<file path="src/rtl/cpu_controller_if.sv">
// Controller <-> datapath bundle: IR contents and memory handshake in,
// datapath/PC/memory strobes out. master = controller, slave = datapath.
interface cpu_controller_if;
   localparam int unsigned INSTR_W = 16;
   localparam int unsigned PC_W    = 9;
   localparam int unsigned REG_W   = 3;

   logic [INSTR_W-1:0] instr;
   logic               mem_ready;

   logic               reset_pc;
   logic               load_pc;
   logic               load_ir;
   logic               load_addr;
   logic               addr_sel;
   logic [1:0]         mem_cmd;
   logic               write;
   logic               loada;
   logic               loadb;
   logic               loadc;
   logic               loads;
   logic               loadm;
   logic               asel;
   logic               bsel;
   logic               csel;
   logic [3:0]         vsel;
   logic [REG_W-1:0]   reg_w;
   logic [REG_W-1:0]   reg_a;
   logic [REG_W-1:0]   reg_b;
   logic [1:0]         op;
   logic [1:0]         shift;
   logic               halted;
   logic [PC_W-1:0]    reset_pc_val;

   modport master (
      input  instr, mem_ready,
      output reset_pc, load_pc, load_ir, load_addr, addr_sel, mem_cmd,
             write, loada, loadb, loadc, loads, loadm, asel, bsel, csel,
             vsel, reg_w, reg_a, reg_b, op, shift, halted, reset_pc_val
   );

   modport slave (
      output instr, mem_ready,
      input  reset_pc, load_pc, load_ir, load_addr, addr_sel, mem_cmd,
             write, loada, loadb, loadc, loads, loadm, asel, bsel, csel,
             vsel, reg_w, reg_a, reg_b, op, shift, halted, reset_pc_val
   );
endinterface

</file>
<file path="src/rtl/cpu_controller.sv">
// Moore sequencer for the 16-bit register/ALU datapath: fetch, decode and
// execute one instruction at a time.
// Optional macro CTRL_MEM_WAIT_EN: memory states stretch until mem_ready=1.
// Outputs are registered from the next state, so they line up with the
// state register and clear asynchronously on reset.
module cpu_controller #(
   parameter logic [8:0] RESET_PC = 9'd0
) (
   input logic              clk,
   input logic              rst_n,
   cpu_controller_if.master bus
);
   localparam logic [2:0] OPC_LDR  = 3'b011;
   localparam logic [2:0] OPC_STR  = 3'b100;
   localparam logic [2:0] OPC_ALU  = 3'b101;
   localparam logic [2:0] OPC_MOV  = 3'b110;
   localparam logic [2:0] OPC_HALT = 3'b111;

   typedef enum logic [3:0] {
      S_RST, S_IF1, S_IF2, S_UPD, S_DEC, S_WIMM, S_GA, S_GB,
      S_EX, S_WB, S_ADDR, S_LDM, S_LWB, S_STD, S_STM, S_HALT
   } state_t;

   typedef struct packed {
      logic       reset_pc;
      logic       load_pc;
      logic       load_ir;
      logic       load_addr;
      logic       addr_sel;
      logic [1:0] mem_cmd;
      logic       write;
      logic       loada;
      logic       loadb;
      logic       loadc;
      logic       loads;
      logic       loadm;
      logic       asel;
      logic       bsel;
      logic       csel;
      logic [3:0] vsel;
      logic [2:0] reg_w;
      logic [2:0] reg_a;
      logic [2:0] reg_b;
      logic [1:0] op;
      logic [1:0] shift;
      logic       halted;
   } ctrl_t;

   state_t state_q, state_d;
   ctrl_t  ctrl_q, ctrl_d;
   logic   run_q;

   logic [2:0] opc, rn, rd, rm;
   logic [1:0] alu_op, sh;

   assign opc    = bus.instr[15:13];
   assign alu_op = bus.instr[12:11];
   assign rn     = bus.instr[10:8];
   assign rd     = bus.instr[7:5];
   assign sh     = bus.instr[4:3];
   assign rm     = bus.instr[2:0];

   // State, first-cycle flag and output registers
   always_ff @(posedge clk or negedge rst_n) begin
      if (!rst_n) begin
         state_q <= S_RST;
         run_q   <= 1'b0;
         ctrl_q  <= '0;
      end else begin
         state_q <= state_d;
         run_q   <= 1'b1;
         ctrl_q  <= ctrl_d;
      end
   end

   // Next-state dispatch and output decode of the state being entered
   always_comb begin
      state_d = state_q;
      ctrl_d  = '0;

      case (state_q)
         S_RST:  state_d = run_q ? S_IF1 : S_RST;
         S_IF1:  state_d = S_IF2;
`ifdef CTRL_MEM_WAIT_EN
         S_IF2:  state_d = bus.mem_ready ? S_UPD : S_IF2;
`else
         S_IF2:  state_d = S_UPD;
`endif
         S_UPD:  state_d = S_DEC;
         S_DEC: begin
            if (opc == OPC_MOV && alu_op == 2'b10)      state_d = S_WIMM;
            else if (opc == OPC_MOV && alu_op == 2'b00) state_d = S_GB;
            else if (opc == OPC_ALU)                    state_d = (alu_op == 2'b11) ? S_GB : S_GA;
            else if ((opc == OPC_LDR || opc == OPC_STR) && alu_op == 2'b00)
                                                        state_d = S_GA;
            else if (opc == OPC_HALT)                   state_d = S_HALT;
            else                                        state_d = S_IF1;
         end
         S_WIMM: state_d = S_IF1;
         S_GA:   state_d = (opc == OPC_LDR || opc == OPC_STR) ? S_ADDR : S_GB;
         S_GB:   state_d = S_EX;
         S_EX:   state_d = (opc == OPC_ALU && alu_op == 2'b01) ? S_IF1 : S_WB;
         S_WB:   state_d = S_IF1;
         S_ADDR: state_d = (opc == OPC_LDR) ? S_LDM : S_STD;
         S_LDM:  state_d = S_LWB;
         S_STD:  state_d = S_STM;
`ifdef CTRL_MEM_WAIT_EN
         S_LWB:  state_d = bus.mem_ready ? S_IF1 : S_LWB;
         S_STM:  state_d = bus.mem_ready ? S_IF1 : S_STM;
`else
         S_LWB:  state_d = S_IF1;
         S_STM:  state_d = S_IF1;
`endif
         S_HALT: state_d = S_HALT;
         default: state_d = S_RST;
      endcase

      ctrl_d.reg_a = rn;
      ctrl_d.reg_b = rm;
      ctrl_d.reg_w = rd;

      case (state_d)
         S_RST: begin
            ctrl_d.reset_pc = 1'b1;
            ctrl_d.load_pc  = 1'b1;
         end
         S_IF1: begin
            ctrl_d.addr_sel = 1'b1;
            ctrl_d.mem_cmd  = 2'b01;
         end
         S_IF2: begin
            ctrl_d.addr_sel = 1'b1;
            ctrl_d.mem_cmd  = 2'b01;
            ctrl_d.load_ir  = 1'b1;
         end
         S_UPD:  ctrl_d.load_pc = 1'b1;
         S_WIMM: begin
            ctrl_d.reg_w = rn;
            ctrl_d.vsel  = 4'b0100;
            ctrl_d.write = 1'b1;
         end
         S_GA:   ctrl_d.loada = 1'b1;
         S_GB:   ctrl_d.loadb = 1'b1;
         S_EX: begin
            ctrl_d.shift = sh;
            ctrl_d.op    = (opc == OPC_ALU) ? alu_op : 2'b00;
            ctrl_d.asel  = (opc == OPC_MOV);
            if (opc == OPC_ALU && alu_op == 2'b01) ctrl_d.loads = 1'b1;
            else                                   ctrl_d.loadc = 1'b1;
         end
         S_WB: begin
            ctrl_d.vsel  = 4'b0001;
            ctrl_d.write = 1'b1;
         end
         S_ADDR: begin
            ctrl_d.bsel      = 1'b1;
            ctrl_d.loadm     = 1'b1;
            ctrl_d.load_addr = 1'b1;
         end
         S_LDM:  ctrl_d.mem_cmd = 2'b01;
         S_LWB: begin
            ctrl_d.mem_cmd = 2'b01;
            ctrl_d.vsel    = 4'b0010;
            ctrl_d.write   = 1'b1;
         end
         S_STD: begin
            ctrl_d.reg_b = rd;
            ctrl_d.csel  = 1'b1;
            ctrl_d.loadc = 1'b1;
         end
         S_STM:  ctrl_d.mem_cmd = 2'b10;
         S_HALT: ctrl_d.halted  = 1'b1;
         default: ;
      endcase
   end

`ifdef CTRL_MEM_WAIT_EN
   // IR load and memory writeback commit only on the ready cycle
   assign bus.load_ir = ctrl_q.load_ir & bus.mem_ready;
   assign bus.write   = ctrl_q.write & ((state_q != S_LWB) | bus.mem_ready);
`else
   logic unused_mem_ready;
   assign unused_mem_ready = bus.mem_ready;
   assign bus.load_ir      = ctrl_q.load_ir;
   assign bus.write        = ctrl_q.write;
`endif

   assign bus.reset_pc     = ctrl_q.reset_pc;
   assign bus.load_pc      = ctrl_q.load_pc;
   assign bus.load_addr    = ctrl_q.load_addr;
   assign bus.addr_sel     = ctrl_q.addr_sel;
   assign bus.mem_cmd      = ctrl_q.mem_cmd;
   assign bus.loada        = ctrl_q.loada;
   assign bus.loadb        = ctrl_q.loadb;
   assign bus.loadc        = ctrl_q.loadc;
   assign bus.loads        = ctrl_q.loads;
   assign bus.loadm        = ctrl_q.loadm;
   assign bus.asel         = ctrl_q.asel;
   assign bus.bsel         = ctrl_q.bsel;
   assign bus.csel         = ctrl_q.csel;
   assign bus.vsel         = ctrl_q.vsel;
   assign bus.reg_w        = ctrl_q.reg_w;
   assign bus.reg_a        = ctrl_q.reg_a;
   assign bus.reg_b        = ctrl_q.reg_b;
   assign bus.op           = ctrl_q.op;
   assign bus.shift        = ctrl_q.shift;
   assign bus.halted       = ctrl_q.halted;
   assign bus.reset_pc_val = RESET_PC;
endmodule

</file>
<file path="src/flat_wrapper.sv">
// flat-port wrapper written by rule: the top's interface ports become plain ports
module cpu_controller_flat 
#(
   parameter logic [8:0] RESET_PC = 9'd0
)
  (clk, rst_n, bus_instr, bus_mem_ready, bus_reset_pc, bus_load_pc, bus_load_ir, bus_load_addr, bus_addr_sel, bus_mem_cmd, bus_write, bus_loada, bus_loadb, bus_loadc, bus_loads, bus_loadm, bus_asel, bus_bsel, bus_csel, bus_vsel, bus_reg_w, bus_reg_a, bus_reg_b, bus_op, bus_shift, bus_halted, bus_reset_pc_val);
  cpu_controller_if bus_i ();
  input logic clk;
  input logic rst_n;
  input wire logic [$bits(bus_i.instr)-1:0] bus_instr;
  input wire logic [$bits(bus_i.mem_ready)-1:0] bus_mem_ready;
  output wire logic [$bits(bus_i.reset_pc)-1:0] bus_reset_pc;
  output wire logic [$bits(bus_i.load_pc)-1:0] bus_load_pc;
  output wire logic [$bits(bus_i.load_ir)-1:0] bus_load_ir;
  output wire logic [$bits(bus_i.load_addr)-1:0] bus_load_addr;
  output wire logic [$bits(bus_i.addr_sel)-1:0] bus_addr_sel;
  output wire logic [$bits(bus_i.mem_cmd)-1:0] bus_mem_cmd;
  output wire logic [$bits(bus_i.write)-1:0] bus_write;
  output wire logic [$bits(bus_i.loada)-1:0] bus_loada;
  output wire logic [$bits(bus_i.loadb)-1:0] bus_loadb;
  output wire logic [$bits(bus_i.loadc)-1:0] bus_loadc;
  output wire logic [$bits(bus_i.loads)-1:0] bus_loads;
  output wire logic [$bits(bus_i.loadm)-1:0] bus_loadm;
  output wire logic [$bits(bus_i.asel)-1:0] bus_asel;
  output wire logic [$bits(bus_i.bsel)-1:0] bus_bsel;
  output wire logic [$bits(bus_i.csel)-1:0] bus_csel;
  output wire logic [$bits(bus_i.vsel)-1:0] bus_vsel;
  output wire logic [$bits(bus_i.reg_w)-1:0] bus_reg_w;
  output wire logic [$bits(bus_i.reg_a)-1:0] bus_reg_a;
  output wire logic [$bits(bus_i.reg_b)-1:0] bus_reg_b;
  output wire logic [$bits(bus_i.op)-1:0] bus_op;
  output wire logic [$bits(bus_i.shift)-1:0] bus_shift;
  output wire logic [$bits(bus_i.halted)-1:0] bus_halted;
  output wire logic [$bits(bus_i.reset_pc_val)-1:0] bus_reset_pc_val;
  assign bus_i.instr = bus_instr;
  assign bus_i.mem_ready = bus_mem_ready;
  assign bus_reset_pc = bus_i.reset_pc;
  assign bus_load_pc = bus_i.load_pc;
  assign bus_load_ir = bus_i.load_ir;
  assign bus_load_addr = bus_i.load_addr;
  assign bus_addr_sel = bus_i.addr_sel;
  assign bus_mem_cmd = bus_i.mem_cmd;
  assign bus_write = bus_i.write;
  assign bus_loada = bus_i.loada;
  assign bus_loadb = bus_i.loadb;
  assign bus_loadc = bus_i.loadc;
  assign bus_loads = bus_i.loads;
  assign bus_loadm = bus_i.loadm;
  assign bus_asel = bus_i.asel;
  assign bus_bsel = bus_i.bsel;
  assign bus_csel = bus_i.csel;
  assign bus_vsel = bus_i.vsel;
  assign bus_reg_w = bus_i.reg_w;
  assign bus_reg_a = bus_i.reg_a;
  assign bus_reg_b = bus_i.reg_b;
  assign bus_op = bus_i.op;
  assign bus_shift = bus_i.shift;
  assign bus_halted = bus_i.halted;
  assign bus_reset_pc_val = bus_i.reset_pc_val;
  cpu_controller #(.RESET_PC(RESET_PC)) u_core (.clk(clk), .rst_n(rst_n), .bus(bus_i));
endmodule
</file>
<file path="config.mk">
export PLATFORM = asap7
export DESIGN_NAME = cpu_controller_flat
export DESIGN_NICKNAME = d
export VERILOG_FILES = /design/src/rtl/cpu_controller_if.sv /design/src/rtl/cpu_controller.sv /design/src/flat_wrapper.sv
export SDC_FILE = /design/constraint.sdc
export NUM_CORES = 1
export LEC_CHECK = 0
export ABC_AREA = 0
export ABC_CLOCK_PERIOD_IN_PS = 770
export BUFFER_PORTS_ARGS = -buffer_cell BUFx2_ASAP7_75t_R
export CORE_ASPECT_RATIO = 1.1
export CORE_UTILIZATION = 56
export CORNER = TC
export CTS_CLUSTER_DIAMETER = 40
export DETAILED_ROUTE_END_ITERATION = 10
export PLACE_DENSITY_LB_ADDON = 0.1
export SYNTH_ARGS = -nofsm -noshare
export SYNTH_HDL_FRONTEND = slang
export SYNTH_SLANG_ARGS = --single-unit
</file>
<file path="constraint.sdc">
# times in ps, capacitances in fF
create_clock -name clk -period 770 [get_ports clk]
set_input_delay 77 -clock clk [delete_from_list [all_inputs] [get_ports clk]]
set_output_delay 77 -clock clk [all_outputs]
set_load 2 [all_outputs]
</file>
==> flow_summary.yaml, run 1 <==
detailed_routing:
  dr.pass1.iters: 2
  drcViolationCount: 0
  wirelength_um: 403
  antenna_left: 0
  via_per_inst: 5.34
  drtIter0Drc: 28
  vias: 1703
  wl_per_cell_um: 1.26
global_routing:
  grt_pass1_vias: 1674
  grt-ovfl-total: 0
  track_usage: 0.0683
  grt_max_degree: 37
  grt_pass1_wl_um: 682
logic_synthesis:
  synth_cell_types: 36
  ys_seq_area_frac: 0.524
  synth_top_cell_area_share: 0.524
  synth_area_um2: 26.1
  ys_warn_count: 1
  synth.area.top_cells: "DFFASRHQNx1, INVx1, AO21x1"
  syn_avg_cell_area_um2: 0.142
  synthCells: 183
  synth-seq-cells: 36
  synth.largest_area_cell: "DFFASRHQNx1"
clock_network:
  cts_buffers: 5
  clk_pin_slew_ps: 29
  cts_buffer_depth: 2
  cts_root_buffer: "BUFx2"
  postCtsSetupBuffers: 0
  clk_latency_ps: 50
  cts_hold_buf: 0
  ctsResizeCount: 0
  clkSinkCount: 36
  htree_levels: 2
  cts_tree: "built"
sta:
  fin_crit_sh: 0.420
  fin_skew_ps: 3.83
  worst_pin_slew_ps: 147
  setup_viol: 0
  rsz0062_at_grt: "no"
  finalHoldViolations: 0
  slew_violations: 0
  tns_ps: 0
  max_freq_mhz: 3090
  fin_crit_ps: 324
  relSlewSlack: 0.539
  hold_ws_ps: 24.7
die:
  die_h_um: 9.15
  die_w_um: 8.50
  coreArea_um2: 45.1
  ios: 62
  rows: 26
  initial_core_util: 0.578
  dieArea_um2: 77.8
setup_path:
  r2r_cells: 7
  cpPeakStageDelay_ps: 106
  start_kind: "register"
  required_ps: 803
  critPathCaptureType: "register"
  critPathBufInv: 2
  crit_path_frequent_cell: "AO21x1"
  worstPathArrival_ps: 357
  path_class: "reg -> reg"
  path_cells: "INVx4 -> AND4x2 -> AO21x1 -> AO21x1 -> OR3x1 -> INVx1 -> AND3x2"
  path_delay_family: "simple AND/OR/NAND/NOR gates"
  worstPathMaxFanout: 10
  slowest_stage: "DFFASRHQNx1"
  path_depth: 7
status:
  outcome: "complete, no violations"
power:
  p_leak_nw: 21.6
  peakVddDrop_uv: 1380
  p_per_area_nw_per_um2: 5890
placed_design:
  dp_hpwl_um: 337
  place_congestion: 0.506
  io_buffers: 50
layout:
  antennaDiodeCount: 0
  nets: 286
  syn_to_final_growth_pct: 23.5
  drive_gt1_frac: 0.375
hold_path:
  min_path_cells: 1
  min_path_type: "in -> reg"
run:
  cap_violations: 0
routing by layer:
| layer | vias up | share of wire | routed length, um | GRT usage |
|---|---|---|---|---|
| M7 | - | 0 | 0 | 0 |
| M3 | 100 | 0.50 | 203 | 0.140 |
| M6 | 0 | 0 | 0 | 0 |
| M1 | 679 | - | - | - |
| M2 | 877 | 0.31 | 123 | 0.129 |
| M5 | 2 | 0.079 | 32 | 0.0352 |
| M4 | 45 | 0.11 | 43 | 0.0322 |
logic make-up (layout without fill, tap and decap cells):
family,count (synthesis),in the layout,share of synthesized area
DFF,36,36,0.524
AOI/OAI and AO/OA,21,21,0.0811
buffers and inverters,64,103,0.155
other,2,47,0.00336
and+or+nand+nor,59,59,0.230
xor gates and xnor gates,1,1,0.00672
synthesized netlist by cell type:
library cell	instances
AO21x1	14
NAND2x1	3
NOR2x2	1
OR4x1	1
OR4x2	1
BUFx6f	5
AND5x1	2
BUFx4f	1
NAND2x2	2
OR5x1	1
INVx4	1
AND5x2	1
AND3x2	5
AND4x2	3
DFFASRHQNx1	36
AOI211x1	1
TIELOx1	1
TIEHIx1	1
OR2x2	2
OA211x2	3
INVx5	2
AND2x2	12
AOI22x1	1
INVx3	2
AND4x1	2
AND2x4	1
OR3x1	6
AO21x2	1
NOR2x1	3
NOR3x1	1
INVx2	6
AO32x1	1
XNOR2x1	1
INVx1	35
BUFx2	12
AND3x1	12
where the power goes:
part,internal [mW],switching (mW)
sequential,0.0565,0.0116
combinational,0.0430,0.0471
clock,0.0153,0.0161
final cells by class:
class / count / area [um^2]
inverters: 46 / 2.32
flip-flops and latches: 36 / 13.6
clock buffers: 7 / 0.714
repair buffers: 50 / 3.65
well taps: 52 / 1.52
tie cells: 47 / 2.06
fillers: 273 / 12.9
multi-input cells: 81 / 8.28
placed cells by master (no fill, tap or decap), types with 2 or more instances in the layout:
master	instances
TIELOx1	10
INVx5	2
AND5x1	2
AND4x2	3
OA211x2	3
NAND2x2	2
AND4x1	2
BUFx2	55
TIEHIx1	37
AND2x2	12
BUFx8	2
INVx2	6
AO21x1	14
NAND2x1	3
INVx1	35
OR3x1	6
NOR2x1	3
DFFASRHQNx1	36
OR2x2	2
AND3x2	5
AND3x1	12
INVx3	2
stage by stage:
stage	instance area (um^2)	power [mW]	std cells	setup WS, ps	util
2_1_floorplan	28.0	0.157	228	482	-
4_1_cts	32.2	0.190	319	448	0.713
3_3_place_gp	31.5	0.159	312	444	0.697
6_report	32.2	0.190	319	446	0.713
5_1_grt	32.2	0.197	319	437	0.713
3_5_place_dp	31.5	0.160	312	443	0.697
worst reg2reg max path: stages, from the launching register on:
cell	delay, ps
DFFASRHQNx1	106
INVx4	21
AND4x2	30
AO21x1	26
AO21x1	22
OR3x1	50
INVx1	22
AND3x2	30
worst paths after layout:
check | startpoint | to | slack, ps
worst max-delay path | u_core.state_q[2]$_DFF_PN0_ | u_core.bus.loadb$_DFF_PN0_ | 446
worst min register to register | u_core.state_q[3]$_DFF_PN0_ | u_core.bus.load_ir$_DFF_PN0_ | 84
min in group asynchronous | rst_n | u_core.bus.reg_b[2]$_DFF_PN0_ | 47
max in group asynchronous | rst_n | u_core.state_q[3]$_DFF_PN0_ | 689
worst min-delay path | bus_instr[9] | u_core.bus.reg_a[1]$_DFF_PN0_ | 25
worst max register to register | u_core.state_q[2]$_DFF_PN0_ | u_core.bus.loadb$_DFF_PN0_ | 446
state kept, by name, indices dropped and copies added, names as in the netlist:
signal,cells
u_core.bus.reg_b,3
u_core.bus.loadb,1
u_core.bus.vsel,3
u_core.bus.shift,2
u_core.bus.load_pc,1
u_core.bus.reg_a,3
u_core.bus.asel,1
u_core.bus.addr_sel,1
u_core.bus.loads,1
u_core.bus.reg_w,3
u_core.bus.reset_pc,1
u_core.bus.loada,1
u_core.bus.load_ir,1
u_core.bus.load_addr,1
u_core.bus.csel,1
u_core.bus.mem_cmd,2
u_core.run_q,1
u_core.bus.loadc,1
u_core.state_q,4
u_core.bus.write,1
u_core.bus.op,2
u_core.bus.halted,1
No activity file was read; power rests on OpenSTA's default activity.
==> run 2, diff against run 1 <==
Settings changed: ABC_CLOCK_PERIOD_IN_PS 770 to 320, CORE_UTILIZATION 56 to 52.
Clock period 770 ps to 320 ps, I/O delays scaled along.
==> run 2 against run 1 <==
  * Flip-flop and latch count stayed put
  * Clock power is 130% higher
  * Via count is 3.3% higher
  * Register-to-register slack worse by 430 ps
  * Setup slack worse by 430 ps
  * Worst hold slack worse by 21 ps
  * Fmax is 7.0% higher
  * Sequential power is 120% higher
  * Critical path depth is 1 lower
  * Combinational power grew to 2.8 times the previous value
  * Core utilization is 2.1 points lower
==> flow_summary.yaml, run 2 (synthesized netlist as in run 1, its figures left out) <==
sta:
  setup_viol: 0
  fin_ws_ps: 17.5
  relSlewSlack: 0.533
  finalHoldViolations: 0
  rsz0062_at_grt: "no"
  slew_violations: 0
  hold_ws_ps: 3.39
  worst_pin_slew_ps: 149
  fin_crit_ps: 303
  tns_ps: 0
  fin_crit_sh: 0.945
  fin_skew_ps: 4.35
  max_freq_mhz: 3310
detailed_routing:
  vias: 1759
  wl_per_cell_um: 1.27
  via_per_inst: 5.14
  dr.pass1.iters: 2
  drcViolationCount: 0
  wirelength_um: 433
  drtIter0Drc: 29
  antenna_left: 0
placed_design:
  place_ws_ps: 21.3
  dp_hpwl_um: 349
  place_congestion: 0.503
  postPlaceCellArea_um2: 31.9
  io_buffers: 50
layout:
  fin_area_um2: 33.8
  syn_to_final_growth_pct: 29.7
  regMostFlops: "u_core.state_q"
  layout_commonest_cell: "BUFx2"
  largest_register_ffs: 4
  final_cell_mix: "BUFx2, TIEHIx1, DFFASRHQNx1"
  drive_gt1_frac: 0.420
  antennaDiodeCount: 0
  nets: 306
power:
  p_leak_nw: 23.2
  seqPwrFrac: 0.316
  pwr-share-clk: 0.153
  p_per_area_nw_per_um2: 13900
  switching_share: 0.397
  intPower_mw: 0.283
  peakVddDrop_uv: 3910
  share_comb_of_total_power: 0.531
  power.switching_mw: 0.186
global_routing:
  grt_pass1_wl_um: 694
  grt_pass1_vias: 1685
  grt-ovfl-total: 0
  track_usage: 0.0658
  grt_max_degree: 37
setup_path:
  worstPathArrival_ps: 335
  path_class: "reg -> reg"
  regToRegSetupSlack_ps: 17
  start_kind: "register"
  reg2reg_from: "u_core.state_q[1]$_DFF_PN0_"
  r2r_cells: 6
  worstPathMaxFanout: 8
  required_ps: 353
  crit_start: "u_core.state_q[1]$_DFF_PN0_"
  critPathCaptureType: "register"
  reg2reg_to: "u_core.bus.loadb$_DFF_PN0_"
die:
  coreArea_um2: 48.8
  initial_core_util: 0.534
  ios: 62
  rows: 27
  dieArea_um2: 82.5
  die_h_um: 9.42
  die_w_um: 8.75
clock_network:
  postCtsSetupBuffers: 0
  cts_root_buffer: "BUFx2"
  clk_latency_ps: 50
  cts_buffers: 5
  cts_tree: "built"
  htree_levels: 2
  cts_hold_buf: 15
  cts_buffer_depth: 2
  clkSinkCount: 36
  clk_pin_slew_ps: 30
  ctsResizeCount: 0
run:
  cap_violations: 0
hold_path:
  min_path_type: "in -> async"
status:
  outcome: "complete, no violations"
==> run 2: final cells by class <==
| type | instances | area (um^2) |
|---|---|---|
| timing repair buffer | 70 | 5.22 |
| clock buffer | 8 | 0.685 |
| tap | 54 | 1.57 |
| multi-input combinational | 81 | 8.28 |
| fill | 284 | 15.0 |
| sequential | 36 | 13.6 |
| tie | 47 | 2.06 |
| inverter | 46 | 2.32 |
==> run 2: metal layers <==
layer,vias to the layer above,wire (um),track usage
M1,719,-,-
M2,889,132,0.117
M3,105,229,0.146
M4,46,46,0.0330
M5,0,25,0.0257
M6,0,0,0
M7,-,0,0
==> run 2: power groups by stage <==
stage	registers (mW)	logic (mW)	clock network (mW)
floorplan	0.149	0.230	0
global route	0.149	0.260	0.0768
detailed placement	0.152	0.245	0
global placement	0.151	0.245	0
finish	0.148	0.249	0.0715
CTS	0.148	0.249	0.0736
==> run 2: worst max path at each step <==
| stage | cells after the start | slack [ps] | to |
|---|---|---|---|
| after detailed placement | 7 | 21 | u_core.bus.reset_pc$_DFF_PN0_ |
| final | 6 | 17 | u_core.bus.loadb$_DFF_PN0_ |
| after CTS | 7 | 19 | u_core.bus.reset_pc$_DFF_PN0_ |
| after global placement | 7 | 22 | u_core.bus.reset_pc$_DFF_PN0_ |
| after global routing | 6 | 9 | u_core.bus.loadb$_DFF_PN0_ |
| after floorplan | 8 | 32 | u_core.bus.loada$_DFF_PN0_ |
==> run 2: per-stage QoR <==
step / util / std cells / power (mW)
3_5_place_dp: 0.654 / 318 / 0.397
2_1_floorplan: - / 228 / 0.379
3_3_place_gp: 0.654 / 318 / 0.396
4_1_cts: 0.691 / 341 / 0.471
5_1_grt: 0.692 / 342 / 0.486
6_report: 0.692 / 342 / 0.469
==> run 2: worst max-delay path: stages (launching register included) <==
cell         delay, ps
DFFASRHQNx1         92
AND4x2              43
AO21x1              25
AO21x1              22
OR3x1               49
INVx1               21
AND3x2              30
==> run 3, diff against run 2 <==
Settings changed: ABC_AREA 0 to unset, CORE_UTILIZATION 52 to 54, CTS_BUF_LIST set to BUFx2_ASAP7_75t_R.
==> run 3 against run 2 <==
  * The run now ends with hold timing unresolved
  * Largest cell class unchanged
  * Clock-buffer cell count is 3 lower
  * Clock power shrank 20%
  * Core utilization increased by 3.1 points
  * Worst hold slack worse by 5.3 ps
  * First-iteration DRC count grew 55%
  * Final cell count shrank 0.88%
  * Setup slack worse by 3.7 ps
  * Critical path depth grew 1
  * Clock skew grew 0.36 ps
  * Die area fell by 2.9%
  * Critical endpoint is now u_core.bus.halted$_DFF_PN0_
  * Combinational power decreased by 2%
  * Fmax decreased by 1.2%
==> flow_summary.yaml, run 3 (synthesized netlist as in run 1, its figures left out) <==
power:
  peakVddDrop_uv: 3440
  p_per_area_nw_per_um2: 13500
  total_power_mw: 0.452
  p_leak_nw: 22.8
setup_path:
  path_delay_family: "simple AND/OR/NAND/NOR gates"
  start_kind: "register"
  path_cells: "INVx3 -> NAND2x2 -> OR4x2 -> INVx5 -> OR5x1 -> AND2x4 -> AND3x2"
  required_ps: 354
  slowest_stage: "DFFASRHQNx1"
  worstPathArrival_ps: 340
  reg2reg_from: "u_core.state_q[3]$_DFF_PN0_"
  critPathBufInv: 2
  reg2reg_to: "u_core.bus.halted$_DFF_PN0_"
  path_class: "reg -> reg"
  critPathCaptureType: "register"
  r2r_cells: 7
  worstPathMaxFanout: 7
  cpPeakStageDelay_ps: 74
  regToRegSetupSlack_ps: 14
global_routing:
  grt_use_m2: 0.130
  grt_pass1_wl_um: 722
  grtUsagem4: 0.0309
  m3_usage: 0.143
  grt-ovfl-total: 0
  busiest_layer: "M3"
  grt_pass1_vias: 1705
  grt_max_degree: 37
  track_usage: 0.0700
die:
  ios: 62
  die_w_um: 8.62
  initial_core_util: 0.563
  dieArea_um2: 80.0
  coreArea_um2: 46.2
  rows: 26
  die_h_um: 9.28
clock_network:
  clk_latency_ps: 51
  cts_buffers: 5
  cts_root_buffer: "BUFx2"
  clkSinkCount: 36
  postCtsSetupBuffers: 0
  cts_buffer_depth: 2
  cts_hold_buf: 16
  clk_pin_slew_ps: 31
  ctsResizeCount: 0
  cts_tree: "built"
  htree_levels: 2
sta:
  rsz0062_at_grt: "no"
  relSlewSlack: 0.510
  fin_crit_ps: 306
  finalHoldViolations: 1
  max_freq_mhz: 3270
  fin_skew_ps: 4.72
  worst_pin_slew_ps: 157
  tns_ps: 0
  setup_viol: 0
  hold_ws_ps: -1.94
  fin_ws_ps: 13.8
  slew_violations: 0
  fin_crit_sh: 0.957
placed_design:
  place_congestion: 0.527
  io_buffers: 50
  dpl.cell_count: 316
  postPlaceCellArea_um2: 31.8
  place_ws_ps: 17.9
  dp_hpwl_um: 346
layout:
  largest_register_ffs: 4
  antennaDiodeCount: 0
  final_cell_mix: "BUFx2, TIEHIx1, DFFASRHQNx1"
  syn_to_final_growth_pct: 28.4
  nets: 306
  drive_gt1_frac: 0.418
  fin_cells: 339
  fillers: 267
  regMostFlops: "u_core.state_q"
  layout_commonest_cell: "BUFx2"
  fin_util: 0.724
  fin_area_um2: 33.5
detailed_routing:
  drtIter0Drc: 45
  via_per_inst: 5.24
  drcViolationCount: 0
  dr.pass1.iters: 2
  wirelength_um: 432
  wl_per_cell_um: 1.27
  vias: 1778
  antenna_left: 0
run:
  cap_violations: 0
hold_path:
  min_path_type: "in -> async"
status:
  outcome: "finished with violations"
  violations: "hold timing"
[run 3: worst max-delay path by stage]
| stage | slack, ps | cells after the start | startpoint | endpoint |
|---|---|---|---|---|
| 2_1_floorplan | 32 | 8 | u_core.state_q[3]$_DFF_PN0_ | u_core.bus.loada$_DFF_PN0_ |
| 3_3_place_gp | 19 | 6 | u_core.state_q[2]$_DFF_PN0_ | u_core.bus.load_pc$_DFF_PN0_ |
| 3_5_place_dp | 18 | 6 | u_core.state_q[2]$_DFF_PN0_ | u_core.bus.load_pc$_DFF_PN0_ |
| 4_1_cts | 15 | 6 | u_core.state_q[2]$_DFF_PN0_ | u_core.bus.load_pc$_DFF_PN0_ |
| 5_1_grt | 7 | 7 | u_core.state_q[2]$_DFF_PN0_ | u_core.bus.reset_pc$_DFF_PN0_ |
| 6_report | 14 | 7 | u_core.state_q[3]$_DFF_PN0_ | u_core.bus.halted$_DFF_PN0_ |
[run 3: cell type report]
cell class | count | area (um^2) | share of cell area
Tie cell | 47 | 2.06 | 0.0614
Clock buffer | 5 | 0.365 | 0.0109
Clock inverter | 2 | 0.117 | 0.00349
Sequential cell | 36 | 13.6 | 0.408
Multi-Input combinational cell | 81 | 8.28 | 0.247
Timing Repair Buffer | 70 | 5.16 | 0.154
Inverter | 46 | 2.32 | 0.0693
Tap cell | 52 | 1.52 | 0.0453
[run 3: metal layers]
layer	vias to the layer above	share of wire	wire, um
M1	718	-	-
M2	907	0.31	136
M3	116	0.50	215
M4	37	0.10	45
M5	0	0.081	35
M6	0	0	0
M7	-	0	0
[run 3: power breakdown]
group	switching [mW]	internal, mW
Combinational	0.132	0.113
Clock	0.0397	0.0176
Sequential	0.0143	0.136
